--- config.mk ---
export PLATFORM = ihp-sg13g2
export DESIGN_NAME = addsub_pipe_flat
export DESIGN_NICKNAME = d
export VERILOG_FILES = /design/src/rtl/addsub_pipe_if.sv /design/src/rtl/addsub_pipe.sv /design/src/flat_wrapper.sv
export SDC_FILE = /design/constraint.sdc
export NUM_CORES = 1
export LEC_CHECK = 0
export ABC_AREA = 1
export BUFFER_PORTS_ARGS = -buffer_cell sg13g2_buf_1
export CAP_MARGIN = 20
export CORE_AREA = 24 24 126 179
export CTS_CLUSTER_DIAMETER = 120
export DETAILED_ROUTE_END_ITERATION = 12
export DIE_AREA = 0 0 150 203
export GPL_TIMING_DRIVEN = 0
export PLACE_DENSITY = 0.8
export SLEW_MARGIN = 20
export SYNTH_ARGS = -nofsm -noshare
export SYNTH_HDL_FRONTEND = slang
export SYNTH_SLANG_ARGS = --single-unit
--- constraint.sdc ---
create_clock -name clk -period 2.6 [get_ports clk]
set_input_delay 0.39 -clock clk [delete_from_list [all_inputs] [get_ports clk]]
set_output_delay 0.39 -clock clk [all_outputs]
set_load 0.05 [all_outputs]
--- src/rtl/addsub_pipe_if.sv ---
// addsub_pipe_if: operand/result handshake bundle for addsub_pipe.
//   master: drives operands (in_*) and out_ready, observes in_ready and results.
//   slave : the adder pipeline itself.
//   in_valid/in_ready, in_a/in_b, in_op (00 ADD, 01 SUB, 10 ADC, 11 SBB), in_cin
//   out_valid/out_ready, out_sum, out_n/out_z/out_c/out_v
// Optional: ADDSUB_SAT_EN adds in_sat (request clamp) and out_sat (clamp applied).
interface addsub_pipe_if #(
  parameter int unsigned WIDTH = 32
) ();
  logic             in_valid;
  logic             in_ready;
  logic [WIDTH-1:0] in_a;
  logic [WIDTH-1:0] in_b;
  logic [1:0]       in_op;
  logic             in_cin;
  logic             out_valid;
  logic             out_ready;
  logic [WIDTH-1:0] out_sum;
  logic             out_n;
  logic             out_z;
  logic             out_c;
  logic             out_v;
`ifdef ADDSUB_SAT_EN
  logic             in_sat;
  logic             out_sat;

  modport master (
    output in_valid, in_a, in_b, in_op, in_cin, in_sat, out_ready,
    input  in_ready, out_valid, out_sum, out_n, out_z, out_c, out_v, out_sat
  );
  modport slave (
    input  in_valid, in_a, in_b, in_op, in_cin, in_sat, out_ready,
    output in_ready, out_valid, out_sum, out_n, out_z, out_c, out_v, out_sat
  );
`else
  modport master (
    output in_valid, in_a, in_b, in_op, in_cin, out_ready,
    input  in_ready, out_valid, out_sum, out_n, out_z, out_c, out_v
  );
  modport slave (
    input  in_valid, in_a, in_b, in_op, in_cin, out_ready,
    output in_ready, out_valid, out_sum, out_n, out_z, out_c, out_v
  );
`endif
endinterface

--- src/rtl/addsub_pipe.sv ---
// addsub_pipe: skewed pipelined adder/subtractor with NZCV flags.
// Each of STAGES stages adds WIDTH/STAGES bits using 4-bit carry-lookahead groups;
// the carry between segments is registered. Valid/ready with full backpressure.
//   clk, rst_n : clock (rising edge), asynchronous active-low reset
//   bus        : addsub_pipe_if.slave (operands in, result + flags out)
// Optional feature macro ADDSUB_SAT_EN: per-op signed saturation (in_sat/out_sat).
module addsub_pipe #(
  parameter int unsigned WIDTH  = 32,
  parameter int unsigned STAGES = 2
) (
  input logic           clk,
  input logic           rst_n,
  addsub_pipe_if.slave  bus
);
  localparam int unsigned SegW   = WIDTH / STAGES;
  localparam int unsigned NumGrp = SegW / 4;
  localparam int unsigned Last   = STAGES - 1;

  localparam logic [1:0] OpAdd = 2'b00;
  localparam logic [1:0] OpSub = 2'b01;
  localparam logic [1:0] OpAdc = 2'b10;
  localparam logic [1:0] OpSbb = 2'b11;

  logic [STAGES-1:0] vld_q, vld_d, acc, v_in;
  logic [STAGES:0]   rdy;
  logic [WIDTH-1:0]  a_q [STAGES];
  logic [WIDTH-1:0]  a_d [STAGES];
  logic [WIDTH-1:0]  b_q [STAGES];
  logic [WIDTH-1:0]  b_d [STAGES];
  logic [WIDTH-1:0]  sum_q [STAGES];
  logic [WIDTH-1:0]  sum_d [STAGES];
  logic [WIDTH-1:0]  a_in [STAGES];
  logic [WIDTH-1:0]  b_in [STAGES];
  logic [WIDTH-1:0]  s_in [STAGES];
  logic [STAGES-1:0] c_in, cy_q, cy_d;
  // Carry into the result MSB, only meaningful for the final segment.
  logic              cm_q, cm_d;
  logic [WIDTH-1:0]  b_eff;
  logic              cin0;
  logic              ovf;
  logic [WIDTH-1:0]  res;
`ifdef ADDSUB_SAT_EN
  logic [STAGES-1:0] sat_in, sat_q, sat_d;
  logic              clamp;
`endif

  // Operand conditioning: subtract is a + ~b + 1, borrow-in inverts the carry.
  always_comb begin
    b_eff = bus.in_b;
    cin0  = 1'b0;
    unique case (bus.in_op)
      OpAdd: begin b_eff = bus.in_b;  cin0 = 1'b0;        end
      OpSub: begin b_eff = ~bus.in_b; cin0 = 1'b1;        end
      OpAdc: begin b_eff = bus.in_b;  cin0 = bus.in_cin;  end
      OpSbb: begin b_eff = ~bus.in_b; cin0 = ~bus.in_cin; end
      default: ;
    endcase
  end

  // Stage inputs: stage 0 from the bus, stage k from stage k-1 registers.
  always_comb begin
    a_in[0] = bus.in_a;
    b_in[0] = b_eff;
    s_in[0] = '0;
    c_in[0] = cin0;
    v_in[0] = bus.in_valid;
`ifdef ADDSUB_SAT_EN
    sat_in[0] = bus.in_sat;
`endif
    for (int k = 1; k < int'(STAGES); k++) begin
      a_in[k] = a_q[k-1];
      b_in[k] = b_q[k-1];
      s_in[k] = sum_q[k-1];
      c_in[k] = cy_q[k-1];
      v_in[k] = vld_q[k-1];
`ifdef ADDSUB_SAT_EN
      sat_in[k] = sat_q[k-1];
`endif
    end
  end

  // Ready ripples back from out_ready; an empty stage always accepts.
  always_comb begin
    rdy    = '0;
    acc    = '0;
    vld_d  = '0;
    rdy[STAGES] = bus.out_ready;
    for (int k = int'(STAGES) - 1; k >= 0; k--) begin
      rdy[k]   = ~vld_q[k] | rdy[k+1];
      acc[k]   = v_in[k] & rdy[k];
      vld_d[k] = acc[k] | (vld_q[k] & ~rdy[k+1]);
    end
  end

  // Segment k adds bits [k*SegW +: SegW]; group carries use 4-bit G/P lookahead.
  always_comb begin
    logic [WIDTH-1:0] s;
    logic [3:0]       gg, pp;
    logic             c, cb, cm, cm_last, grp_g, grp_p;
    int               base;
    cm_last = 1'b0;
    for (int k = 0; k < int'(STAGES); k++) begin
      s  = s_in[k];
      c  = c_in[k];
      cm = 1'b0;
      for (int j = 0; j < int'(NumGrp); j++) begin
        base  = k * int'(SegW) + j * 4;
        gg    = a_in[k][base +: 4] & b_in[k][base +: 4];
        pp    = a_in[k][base +: 4] ^ b_in[k][base +: 4];
        grp_g = gg[3] | (pp[3] & gg[2]) | (pp[3] & pp[2] & gg[1]) |
                (pp[3] & pp[2] & pp[1] & gg[0]);
        grp_p = &pp;
        cb    = c;
        for (int t = 0; t < 4; t++) begin
          s[base+t] = pp[t] ^ cb;
          cm        = cb;
          cb        = gg[t] | (pp[t] & cb);
        end
        c = grp_g | (grp_p & c);
      end
      cm_last  = cm;
      a_d[k]   = acc[k] ? a_in[k] : a_q[k];
      b_d[k]   = acc[k] ? b_in[k] : b_q[k];
      sum_d[k] = acc[k] ? s       : sum_q[k];
      cy_d[k]  = acc[k] ? c       : cy_q[k];
`ifdef ADDSUB_SAT_EN
      sat_d[k] = acc[k] ? sat_in[k] : sat_q[k];
`endif
    end
    cm_d = acc[Last] ? cm_last : cm_q;
  end

  always_ff @(posedge clk or negedge rst_n) begin
    if (!rst_n) begin
      vld_q <= '0;
      cy_q  <= '0;
      cm_q  <= 1'b0;
`ifdef ADDSUB_SAT_EN
      sat_q <= '0;
`endif
      for (int k = 0; k < int'(STAGES); k++) begin
        a_q[k]   <= '0;
        b_q[k]   <= '0;
        sum_q[k] <= '0;
      end
    end else begin
      vld_q <= vld_d;
      cy_q  <= cy_d;
      cm_q  <= cm_d;
`ifdef ADDSUB_SAT_EN
      sat_q <= sat_d;
`endif
      for (int k = 0; k < int'(STAGES); k++) begin
        a_q[k]   <= a_d[k];
        b_q[k]   <= b_d[k];
        sum_q[k] <= sum_d[k];
      end
    end
  end

  // Flags from the final stage; overflow = carry into MSB xor carry out of MSB.
  always_comb begin
    ovf = cm_q ^ cy_q[Last];
    res = sum_q[Last];
`ifdef ADDSUB_SAT_EN
    // On overflow both operand MSBs agree, so a's MSB picks the clamp direction.
    clamp = sat_q[Last] & ovf;
    if (clamp) res = {a_q[Last][WIDTH-1], {(WIDTH-1){~a_q[Last][WIDTH-1]}}};
`endif
  end

  assign bus.in_ready  = rdy[0];
  assign bus.out_valid = vld_q[Last];
  assign bus.out_sum   = res;
  assign bus.out_n     = res[WIDTH-1];
  assign bus.out_z     = (res == '0);
  assign bus.out_c     = cy_q[Last];
  assign bus.out_v     = ovf;
`ifdef ADDSUB_SAT_EN
  assign bus.out_sat   = clamp;
`endif

endmodule

--- src/flat_wrapper.sv ---
// flat-port wrapper written by rule: the top's interface ports become plain ports
module addsub_pipe_flat 
#(
  parameter int unsigned WIDTH  = 32,
  parameter int unsigned STAGES = 2
)
  (clk, rst_n, bus_in_valid, bus_in_a, bus_in_b, bus_in_op, bus_in_cin, bus_out_ready, bus_in_ready, bus_out_valid, bus_out_sum, bus_out_n, bus_out_z, bus_out_c, bus_out_v);
  addsub_pipe_if #(.WIDTH(WIDTH)) bus_i ();
  input logic clk;
  input logic rst_n;
  input wire logic [$bits(bus_i.in_valid)-1:0] bus_in_valid;
  input wire logic [$bits(bus_i.in_a)-1:0] bus_in_a;
  input wire logic [$bits(bus_i.in_b)-1:0] bus_in_b;
  input wire logic [$bits(bus_i.in_op)-1:0] bus_in_op;
  input wire logic [$bits(bus_i.in_cin)-1:0] bus_in_cin;
  input wire logic [$bits(bus_i.out_ready)-1:0] bus_out_ready;
  output wire logic [$bits(bus_i.in_ready)-1:0] bus_in_ready;
  output wire logic [$bits(bus_i.out_valid)-1:0] bus_out_valid;
  output wire logic [$bits(bus_i.out_sum)-1:0] bus_out_sum;
  output wire logic [$bits(bus_i.out_n)-1:0] bus_out_n;
  output wire logic [$bits(bus_i.out_z)-1:0] bus_out_z;
  output wire logic [$bits(bus_i.out_c)-1:0] bus_out_c;
  output wire logic [$bits(bus_i.out_v)-1:0] bus_out_v;
  assign bus_i.in_valid = bus_in_valid;
  assign bus_i.in_a = bus_in_a;
  assign bus_i.in_b = bus_in_b;
  assign bus_i.in_op = bus_in_op;
  assign bus_i.in_cin = bus_in_cin;
  assign bus_i.out_ready = bus_out_ready;
  assign bus_in_ready = bus_i.in_ready;
  assign bus_out_valid = bus_i.out_valid;
  assign bus_out_sum = bus_i.out_sum;
  assign bus_out_n = bus_i.out_n;
  assign bus_out_z = bus_i.out_z;
  assign bus_out_c = bus_i.out_c;
  assign bus_out_v = bus_i.out_v;
  addsub_pipe #(.WIDTH(WIDTH), .STAGES(STAGES)) u_core (.clk(clk), .rst_n(rst_n), .bus(bus_i));
endmodule
==> flow_metrics.py, run 1 <==
metrics = {
    "routing": {
        "vias_per_cell": 5.66,
        "ant_nets": 0,
        "wl_um": 17100,
        "post_drt_wl_per_cell_um": 26.5,
        "drc": 0,
        "wl_metal2_um": 9520,
        "wl_metal4_um": 550,
        "drtIter0Drc": 157,
        "first_pass_iters": 5,
        "vias": 3665,
        "wl_metal3_um": 7060,
    },
    "clocking": {
        "cts_root_buf": "buf_8",
        "cts_sinks": 85,
        "clk_pin_slew_ps": 30,
        "cts_resized": 0,
        "htree_levels": 4,
        "hold_buffers": 0,
        "numCtsBuffers": 17,
        "clock_latency_ps": 290,
        "cts_tree": "done",
        "clockBufferDepth": 2,
    },
    "final_layout": {
        "fin_nets": 710,
        "final_layout_size_suffix_gt1_share_pct": 8.18,
        "syn2layout_area_growth_pct": 22.1,
        "final_area_mm2": 0.0101,
        "utilization_pct": 65.7,
        "antenna_cells": 0,
    },
    "job": {
        "drv_cap": 0,
    },
    "setup_path": {
        "cp_max_fo": 3,
        "critical_path_depth": 30,
        "critPathCaptureType": "register",
        "critPathSlowestCell": "dfrbpq_1",
        "cp_num_buf_inv": 0,
        "crit_top_cell": "nand2_2",
        "cpPeakStageDelay_ps": 210,
        "startpoint": "u_core.b_in[16]",
        "critPathKind": "register to register",
        "crit_required_ps": 2780,
        "timing.rr.start": "u_core.b_in[16]",
        "r2r_setup_slack_ps": 280,
        "endpoint": "u_core.bus.out_sum[31]",
        "regToRegEndpoint": "u_core.bus.out_sum[31]",
        "cp-start-kind": "register",
        "worst_r2r_path_depth": 30,
        "crit_arrival_ps": 2490,
        "cp_top_family": "simple AND/OR/NAND/NOR gates",
    },
    "sta": {
        "slew_headroom_pct": 87.1,
        "hold_viol_final": 0,
        "drv_fanout": 1,
        "worst_slew_pin_slew_ps": 324,
        "setup_slack_ps": 284,
        "rsz0062_at_grt": "false",
        "fin_tns_setup_ps": 0,
        "finalSetupViolCount": 0,
        "fin_skew_ps": 4.61,
        "final-max-slew-violation-count": 0,
        "fin_crit_ps": 2320,
        "timing.fmax_ghz": 0.432,
        "fin_crit_sh_pct": 89.1,
    },
    "yosys": {
        "synth_seq_cells": 85,
        "yosys-top-cells-count": "85 x dfrbpq_1, 70 x nand2_1, 44 x xor2_1, 42 x xnor2_1, 40 x nor2_1",
        "synthFlopType": "dfrbpq_1",
        "avgSynthCellArea_um2": 17.2,
        "synth_top_cells_by_area": "dfrbpq_1 50%, xor2_1 7.7%, xnor2_1 7.4%",
        "yosysMostFrequentCell": "dfrbpq_1",
        "ys_types": 23,
        "netlist_instances": 480,
        "yosys_warnings": 1,
        "ys_seq_area_share_pct": 50.3,
        "synthesis.area_mm2": 0.00828,
        "synth_largest_area_cell": "dfrbpq_1",
        "synth_nets": 551,
        "netlist.area_leader.share_pct": 50.3,
    },
    "floorplan": {
        "tap_cells": 0,
        "core_mm2": 0.0154,
        "die_w_um": 150,
        "core.rowCount": 40,
        "die-area_mm2": 0.0305,
        "boundaryPins": 109,
        "start_util_pct": 53.8,
        "die_h_um": 203,
    },
    "power": {
        "powerDensity_mw_per_mm2": 492,
        "p_leak_nw": 397,
        "power_frac_comb_pct": 24.5,
        "p_sw_mw": 1.42,
        "switching_share_pct": 28.6,
        "internal-power_mw": 3.55,
        "clockPowerShare_pct": 27.2,
        "vdd_drop_max_mv": 3.53,
        "power.share.sequential_pct": 48.3,
        "total_power_mw": 4.97,
    },
    "worst_hold_path": {
        "worstHoldPathCells": 2,
        "hp-class": "input pin to register",
    },
    "global_route": {
        "grt_pass1_wl_um": 26500,
        "use_metal2_pct": 20.4,
        "grt_max_degree": 17,
        "grt_antenna_before_repair": 0,
        "first_global_vias": 3865,
        "top_usage_layer": "Metal2",
        "grtUsageTotal_pct": 7.92,
        "grt-ovfl-total": 0,
        "grtUsagemetal4_pct": 0.426,
        "use_metal3_pct": 11.7,
    },
    "place": {
        "dp_hpwl_um": 13900,
        "portBuffers": 107,
        "pre_cts_ws_ps": 95.0,
        "post_dp_cell_area_mm2": 0.00928,
        "place_congestion": 0.520,
    },
    "outcome": {
        "violations": "max-fanout violations",
        "status": "finished, violations left",
    },
}
kinds of logic (layout without fill, tap and decap cells):
family / Yosys count / count (layout) / synth area share [%]
compound gates: 67 / 67 / 7.45
xor+xnor: 86 / 86 / 15.1
buf+inv: 41 / 209 / 3.35
flops: 85 / 85 / 50.3
mux: 29 / 29 / 6.36
simple gates: 172 / 172 / 17.4
registers in the layout (all words and copies together) (netlist names):
signal and flops:
u_core.cy_q 2, u_core.a_in 16, u_core.bus.out_sum 32, u_core.cm_q 1, u_core.vld_q 2, u_core.s_in 16
u_core.b_in 16
area by class of cell:
| cell class | count | area (um^2) |
|---|---|---|
| Buffer | 19 | 158 |
| Sequential cell | 85 | 4160 |
| Clock buffer | 17 | 749 |
| Multi-Input combinational cell | 354 | 3840 |
| Clock inverter | 11 | 59.9 |
| Fill cell | 764 | 5280 |
| Inverter | 22 | 120 |
| Timing Repair Buffer | 140 | 1020 |
cell usage in the layout (no fill, tap or decap), types with 2 or more instances in the layout:
master,synthesis,layout
buf_1,16,156
dfrbpq_1,85,85
nand2_1,70,70
xor2_1,44,44
xnor2_1,42,42
nor2_1,40,40
a21oi_1,38,38
inv_1,22,33
nand2_2,32,32
mux2_1,29,29
o21ai_1,27,27
buf_16,0,16
nand3_1,11,11
nor4_1,7,7
nand2b_1,6,6
or4_1,2,2
buf_8,1,2
buf_2,2,2
worst reg2reg max path, delay by kind of cell (launching register included):
| kind | cells | stage delay, ps |
|---|---|---|
| DFF | 1 | 210 |
| xor gates and xnor gates | 2 | 240 |
| AOI/OAI and AO/OA | 3 | 200 |
| and+or+nand+nor | 25 | 1550 |
worst min path at each step:
stage,startpoint,to,slack [ps]
6_report,bus_in_valid,u_core.vld_q[0],270
5_1_grt,bus_in_a[25],u_core.a_in[25],260
4_1_cts,bus_in_valid,u_core.vld_q[0],250
3_5_place_dp,u_core.b_in[23],u_core.b_in[23],300
3_3_place_gp,u_core.vld_q[0],u_core.vld_q[1],280
2_1_floorplan,u_core.s_in[15],u_core.s_in[15],270
power groups by stage:
stage               clock (mW)  sequential [mW]  combinational (mW)
finish                    1.35             2.40                1.22
global route              1.41             2.43                1.32
CTS                       1.36             2.40                1.23
detailed placement           0             2.41                1.22
global placement             0             2.40                1.18
floorplan                    0             2.71               0.550
per-layer routing:
metal / up-vias / share of wire [%]
Metal1: 1955 / -
Metal3: 70 / 41
Metal4: 2 / 3.2
Metal2: 1638 / 56
Metal5: - / 0.047
what timing repair did:
item	4_1_cts	5_1_grt
hold endpoints to repair	0	0
endpoints found under the setup margin	0	2
setup buffers	0	2
metrics by stage:
stage | cells | hold WS [ps]
after detailed placement | 618 | 297
after floorplan | 480 | 271
after global placement | 587 | 282
final | 648 | 270
after CTS | 646 | 252
after global routing | 648 | 255
Power figures use the tool's default switching activity.
==> inputs of run 2 (changes only) <==
Settings changed: REMOVE_ABC_BUFFERS set to 1, SKIP_CTS_REPAIR_TIMING set to 1.
==> run 2 against run 1 <==
The flow finishes with violations (max-fanout violations, negative setup slack). Clock skew rose by 2.5 ps. Utilization rose by 1.2 points. Sequential cell count did not move. Design area rose by 1.8%. Non-clock buffer count rose by 20. Setup slack got worse by 410 ps. Combinational power barely moved. Hold slack got worse by 3.5 ps. Sequential power barely moved. Sequential share of layout area fell by 0.73 points. Clock power barely moved. Critical path depth rose by 1. Critical endpoint is now u_core.s_in[0]. Highest routed layer is now Metal4.
==> flow_metrics.py, run 2 (same netlist as run 1, synthesis figures left out) <==
metrics = {
    "worst_hold_path": {
        "worstHoldEndpoint": "u_core.vld_q[0]",
        "worstHoldPathCells": 2,
        "worstHoldStart": "bus_in_valid",
        "hp-class": "input pin to register",
    },
    "job": {
        "drv_cap": 0,
    },
    "floorplan": {
        "core.rowCount": 40,
        "start_util_pct": 53.8,
        "die_w_um": 150,
        "die-area_mm2": 0.0305,
        "boundaryPins": 109,
        "tap_cells": 0,
        "core_mm2": 0.0154,
        "die_h_um": 203,
    },
    "clocking": {
        "clk_pin_slew_ps": 30,
        "cts_root_buf": "buf_8",
        "cts_sinks": 85,
        "htree_levels": 4,
        "clockBufferDepth": 2,
        "cts_tree": "done",
        "numCtsBuffers": 17,
        "clock_latency_ps": 300,
    },
    "sta": {
        "setup_slack_ps": -122,
        "fin_crit_sh_pct": 105,
        "worst_slew_pin_slew_ps": 322,
        "hold_viol_final": 0,
        "fin_crit_ps": 2720,
        "slew_headroom_pct": 87.2,
        "fin_skew_ps": 7.14,
        "rsz0062_at_grt": "true",
        "timing.fmax_ghz": 0.367,
        "final-max-slew-violation-count": 0,
        "drv_fanout": 1,
        "finalSetupViolCount": 1,
    },
    "routing": {
        "wl_um": 17500,
        "wl_metal2_um": 9940,
        "first_pass_iters": 4,
        "ant_nets": 0,
        "vias_per_cell": 5.70,
        "drc": 0,
        "drtIter0Drc": 193,
        "wl_metal4_um": 273,
        "vias": 3808,
        "post_drt_wl_per_cell_um": 26.3,
        "wl_metal3_um": 7330,
    },
    "global_route": {
        "grt_max_degree": 17,
        "grtUsageTotal_pct": 7.77,
        "grt_antenna_before_repair": 0,
        "grt-ovfl-total": 0,
        "first_global_vias": 3785,
        "grt_pass1_wl_um": 26000,
    },
    "place": {
        "pre_cts_ws_ps": -798,
        "portBuffers": 108,
        "dp_hpwl_um": 13700,
        "post_dp_cell_area_mm2": 0.00921,
        "place_congestion": 0.562,
    },
    "final_layout": {
        "final_common_cell": "buf_1",
        "largest_register_ffs": 32,
        "final_cell_mix": "175 x buf_1, 85 x dfrbpq_1, 69 x nand2_1",
        "register_area_mm2": 0.00416,
        "nFillCells": 732,
        "syn2layout_area_growth_pct": 24.3,
        "antenna_cells": 0,
        "final_layout_size_suffix_gt1_share_pct": 8.38,
        "multi_input_area_mm2": 0.00384,
        "final_area_mm2": 0.0103,
        "fin_nets": 730,
    },
    "setup_path": {
        "worst_r2r_path_depth": 30,
        "crit_top_cell": "buf_1",
        "cp-start-kind": "input pin",
        "regToRegEndpoint": "u_core.bus.out_sum[31]",
        "cp_max_fo": 8,
        "crit_required_ps": 2770,
        "critPathKind": "input pin to register",
        "critPathSlowestCell": "nor2b_1",
        "r2r_setup_slack_ps": 310,
        "timing.rr.start": "u_core.b_in[16]",
        "cpPeakStageDelay_ps": 170,
        "crit_arrival_ps": 2890,
        "critPathCaptureType": "register",
    },
    "power": {
        "vdd_drop_max_mv": 11.0,
        "powerDensity_mw_per_mm2": 483,
        "p_leak_nw": 393,
    },
    "outcome": {
        "status": "finished, violations left",
        "violations": "max-fanout violations, negative setup slack",
    },
}
run 2: critical path, delay by kind of cell:
| kind | cells | cell delay [ps] |
|---|---|---|
| xor gates and xnor gates | 2 | 260 |
| and+or+nand+nor | 2 | 240 |
| AOI/OAI and AO/OA | 1 | 80 |
| buffers and inverters | 26 | 1900 |
run 2: through the flow:
step	TNS [ps]	hold slack (ps)	utilization [%]	cells	power (mW)
floorplan	-109	271	-	461	3.25
CTS	-1980	256	65.1	639	4.98
global placement	-8980	282	57.9	569	3.57
detailed placement	-4670	289	59.8	611	3.61
finish	-122	266	66.9	668	4.97
global route	-443	243	66.9	668	5.18
run 2: cell type report:
cell class              instances  share of cell area (%)
clock inverters                11                   0.582
flip-flops and latches         85                    40.5
clock buffers                  17                    7.29
inverters                      22                    1.16
multi-input cells             354                    37.4
repair buffers                179                    13.1
run 2: worst max path at each step:
stage	startpoint	endpoint
floorplan	bus_out_ready	u_core.s_in[1]
global placement	bus_in_op[0]	u_core.s_in[15]
detailed placement	bus_in_op[0]	u_core.s_in[15]
CTS	bus_in_op[0]	u_core.s_in[15]
global route	bus_in_op[0]	u_core.s_in[0]
finish	bus_in_op[0]	u_core.s_in[0]
run 2: power by group:
| part | internal (mW) | switching (mW) | total [mW] |
|---|---|---|---|
| Sequential | 2.22 | 0.175 | 2.39 |
| Clock | 0.933 | 0.423 | 1.36 |
| Combinational | 0.405 | 0.815 | 1.22 |
| Total | 3.56 | 1.41 | 4.97 |
run 2: metal layers:
layer | global-route usage [%] | share of wire [%]
Metal2 | 20.1 | 57
Metal3 | 11.8 | 42
Metal4 | 0 | 1.6
Metal5 | 0 | 0
==> inputs of run 3 (changes only) <==
Settings changed: BUFFER_PORTS_ARGS -buffer_cell sg13g2_buf_1 to unset, CORE_AREA 24 24 126 179 to 20 20 117 168, DIE_AREA 0 0 150 203 to 0 0 137 188, DONT_BUFFER_PORTS set to 1, PLACE_DENSITY 0.8 to 0.78.
==> run 3 against run 2 <==
The flow finishes with violations (max-fanout violations). Critical path depth shrank 28. Fmax grew 14%. Register-to-register slack lost 60 ps. Largest power group unchanged. Non-clock buffer count shrank 156. Highest routed layer unchanged. Cell count shrank 23%. Sequential share of layout area grew 5.3 points. Hold slack lost 69 ps. Utilization shrank 1.2 points. Largest cell class unchanged. Die area shrank 15%. First-iteration DRC count shrank 19%. Clock power is essentially flat. Clock skew shrank 2.1 ps.
==> flow_metrics.py, run 3 (same netlist as run 1, synthesis figures left out) <==
metrics = {
    "job": {
        "drv_cap": 0,
    },
    "global_route": {
        "grt_antenna_before_repair": 0,
        "grt_pass1_wl_um": 22400,
        "grt_max_degree": 86,
        "grt-ovfl-total": 0,
        "first_global_vias": 3193,
        "grtUsageTotal_pct": 8.02,
    },
    "power": {
        "powerDensity_mw_per_mm2": 524,
        "power_frac_comb_pct": 13.1,
        "p_leak_nw": 364,
        "power.share.sequential_pct": 58.7,
        "internal-power_mw": 3.45,
        "vdd_drop_max_mv": 4.44,
        "switching_share_pct": 27.5,
        "p_sw_mw": 1.31,
        "clockPowerShare_pct": 28.2,
    },
    "final_layout": {
        "final_cell_mix": "85 x dfrbpq_1, 70 x nand2_1, 44 x xor2_1",
        "utilization_pct": 65.6,
        "fin_nets": 574,
        "register_area_mm2": 0.00416,
        "antenna_cells": 0,
        "final_layout_size_suffix_gt1_share_pct": 9.77,
        "syn2layout_area_growth_pct": 9.89,
        "final_common_cell": "dfrbpq_1",
        "nFillCells": 644,
        "multi_input_area_mm2": 0.00384,
        "largest_register_ffs": 32,
    },
    "outcome": {
        "violations": "max-fanout violations",
        "status": "finished, violations left",
    },
    "floorplan": {
        "die-area_mm2": 0.0258,
        "tap_cells": 0,
        "start_util_pct": 59.7,
        "die_w_um": 137,
        "boundaryPins": 109,
        "die_h_um": 188,
        "core_mm2": 0.0139,
        "core.rowCount": 38,
    },
    "sta": {
        "fin_skew_ps": 5.03,
        "hold_viol_final": 0,
        "worst_slew_pin_slew_ps": 1010,
        "finalSetupViolCount": 0,
        "fin_crit_ps": 2390,
        "setup_slack_ps": 205,
        "fin_crit_sh_pct": 92.1,
        "slew_headroom_pct": 59.7,
        "timing.fmax_ghz": 0.418,
        "drv_fanout": 1,
        "rsz0062_at_grt": "false",
        "final-max-slew-violation-count": 0,
    },
    "routing": {
        "drc": 0,
        "post_drt_wl_per_cell_um": 28.5,
        "drtIter0Drc": 156,
        "first_pass_iters": 4,
        "wl_metal2_um": 8170,
        "ant_nets": 0,
        "wl_metal4_um": 176,
        "wl_um": 14600,
        "wl_metal3_um": 6220,
        "vias_per_cell": 5.96,
        "vias": 3053,
    },
    "place": {
        "portBuffers": 0,
        "place_congestion": 0.548,
        "dp_hpwl_um": 11200,
        "pre_cts_ws_ps": 175,
    },
    "clocking": {
        "clk_pin_slew_ps": 30,
        "cts_tree": "done",
        "cts_root_buf": "buf_8",
        "clockBufferDepth": 2,
        "clock_latency_ps": 290,
        "htree_levels": 4,
        "cts_sinks": 85,
        "numCtsBuffers": 17,
    },
    "setup_path": {
        "cp_num_buf_inv": 0,
        "crit_required_ps": 2210,
        "critPathSlowestCell": "nor4_1",
        "critPathKind": "register to output port",
        "cpPeakStageDelay_ps": 790,
        "cp_max_fo": 4,
        "crit_arrival_ps": 2000,
        "path_cells": "nor4_1, nand4_1, nor4_1",
        "cp_top_family": "simple AND/OR/NAND/NOR gates",
        "cp-start-kind": "register",
        "r2r_setup_slack_ps": 250,
        "crit_top_cell": "nor4_1",
        "critPathCaptureType": "output port",
    },
    "worst_hold_path": {
        "hp-class": "input pin to async pin",
    },
}
-- run 3: layout make-up --
class | instances | share of cell area (%)
clock inverters | 11 | 0.658
clock buffers | 17 | 8.24
flip-flops and latches | 85 | 45.8
repair buffers | 23 | 1.84
multi-input cells | 354 | 42.2
inverters | 22 | 1.32
-- run 3: power groups by stage --
stage	Clock [mW]	Combinational [mW]	Sequential, mW
floorplan	0	0.525	2.72
global placement	0	0.590	2.81
detailed placement	0	0.619	2.82
CTS	1.36	0.627	2.81
global route	1.42	0.697	2.84
finish	1.34	0.625	2.80
-- run 3: final timing paths --
kind / cells past startpoint / endpoint / start
setup reg to reg: 30 / u_core.bus.out_sum[31] / u_core.b_in[16]
min in group clk: 1 / u_core.vld_q[0] / bus_in_valid
hold reg to reg: 2 / u_core.s_in[3] / u_core.s_in[3]
setup / recovery: 3 / bus_out_z / u_core.bus.out_sum[31]
hold / removal: 0 / u_core.b_in[23] / rst_n
max in group asynchronous: 0 / u_core.s_in[8] / rst_n
-- run 3: through the flow --
| step | cells | power, mW | hold WS, ps | area [um^2] | TNS [ps] |
|---|---|---|---|---|---|
| 2_1_floorplan | 461 | 3.25 | 271 | 8120 | -109 |
| 3_3_place_gp | 461 | 3.40 | 282 | 8120 | -12220 |
| 3_5_place_dp | 483 | 3.44 | 290 | 8280 | 0 |
| 4_1_cts | 511 | 4.80 | 180 | 9090 | 0 |
| 5_1_grt | 512 | 4.96 | 166 | 9100 | 0 |
| 6_report | 512 | 4.76 | 197 | 9100 | 0 |
-- run 3: layer usage --
layer	GRT usage [%]	part of all wire (%)
Metal5	0	0
Metal4	0	1.2
Metal3	12.3	43
Metal2	20.8	56
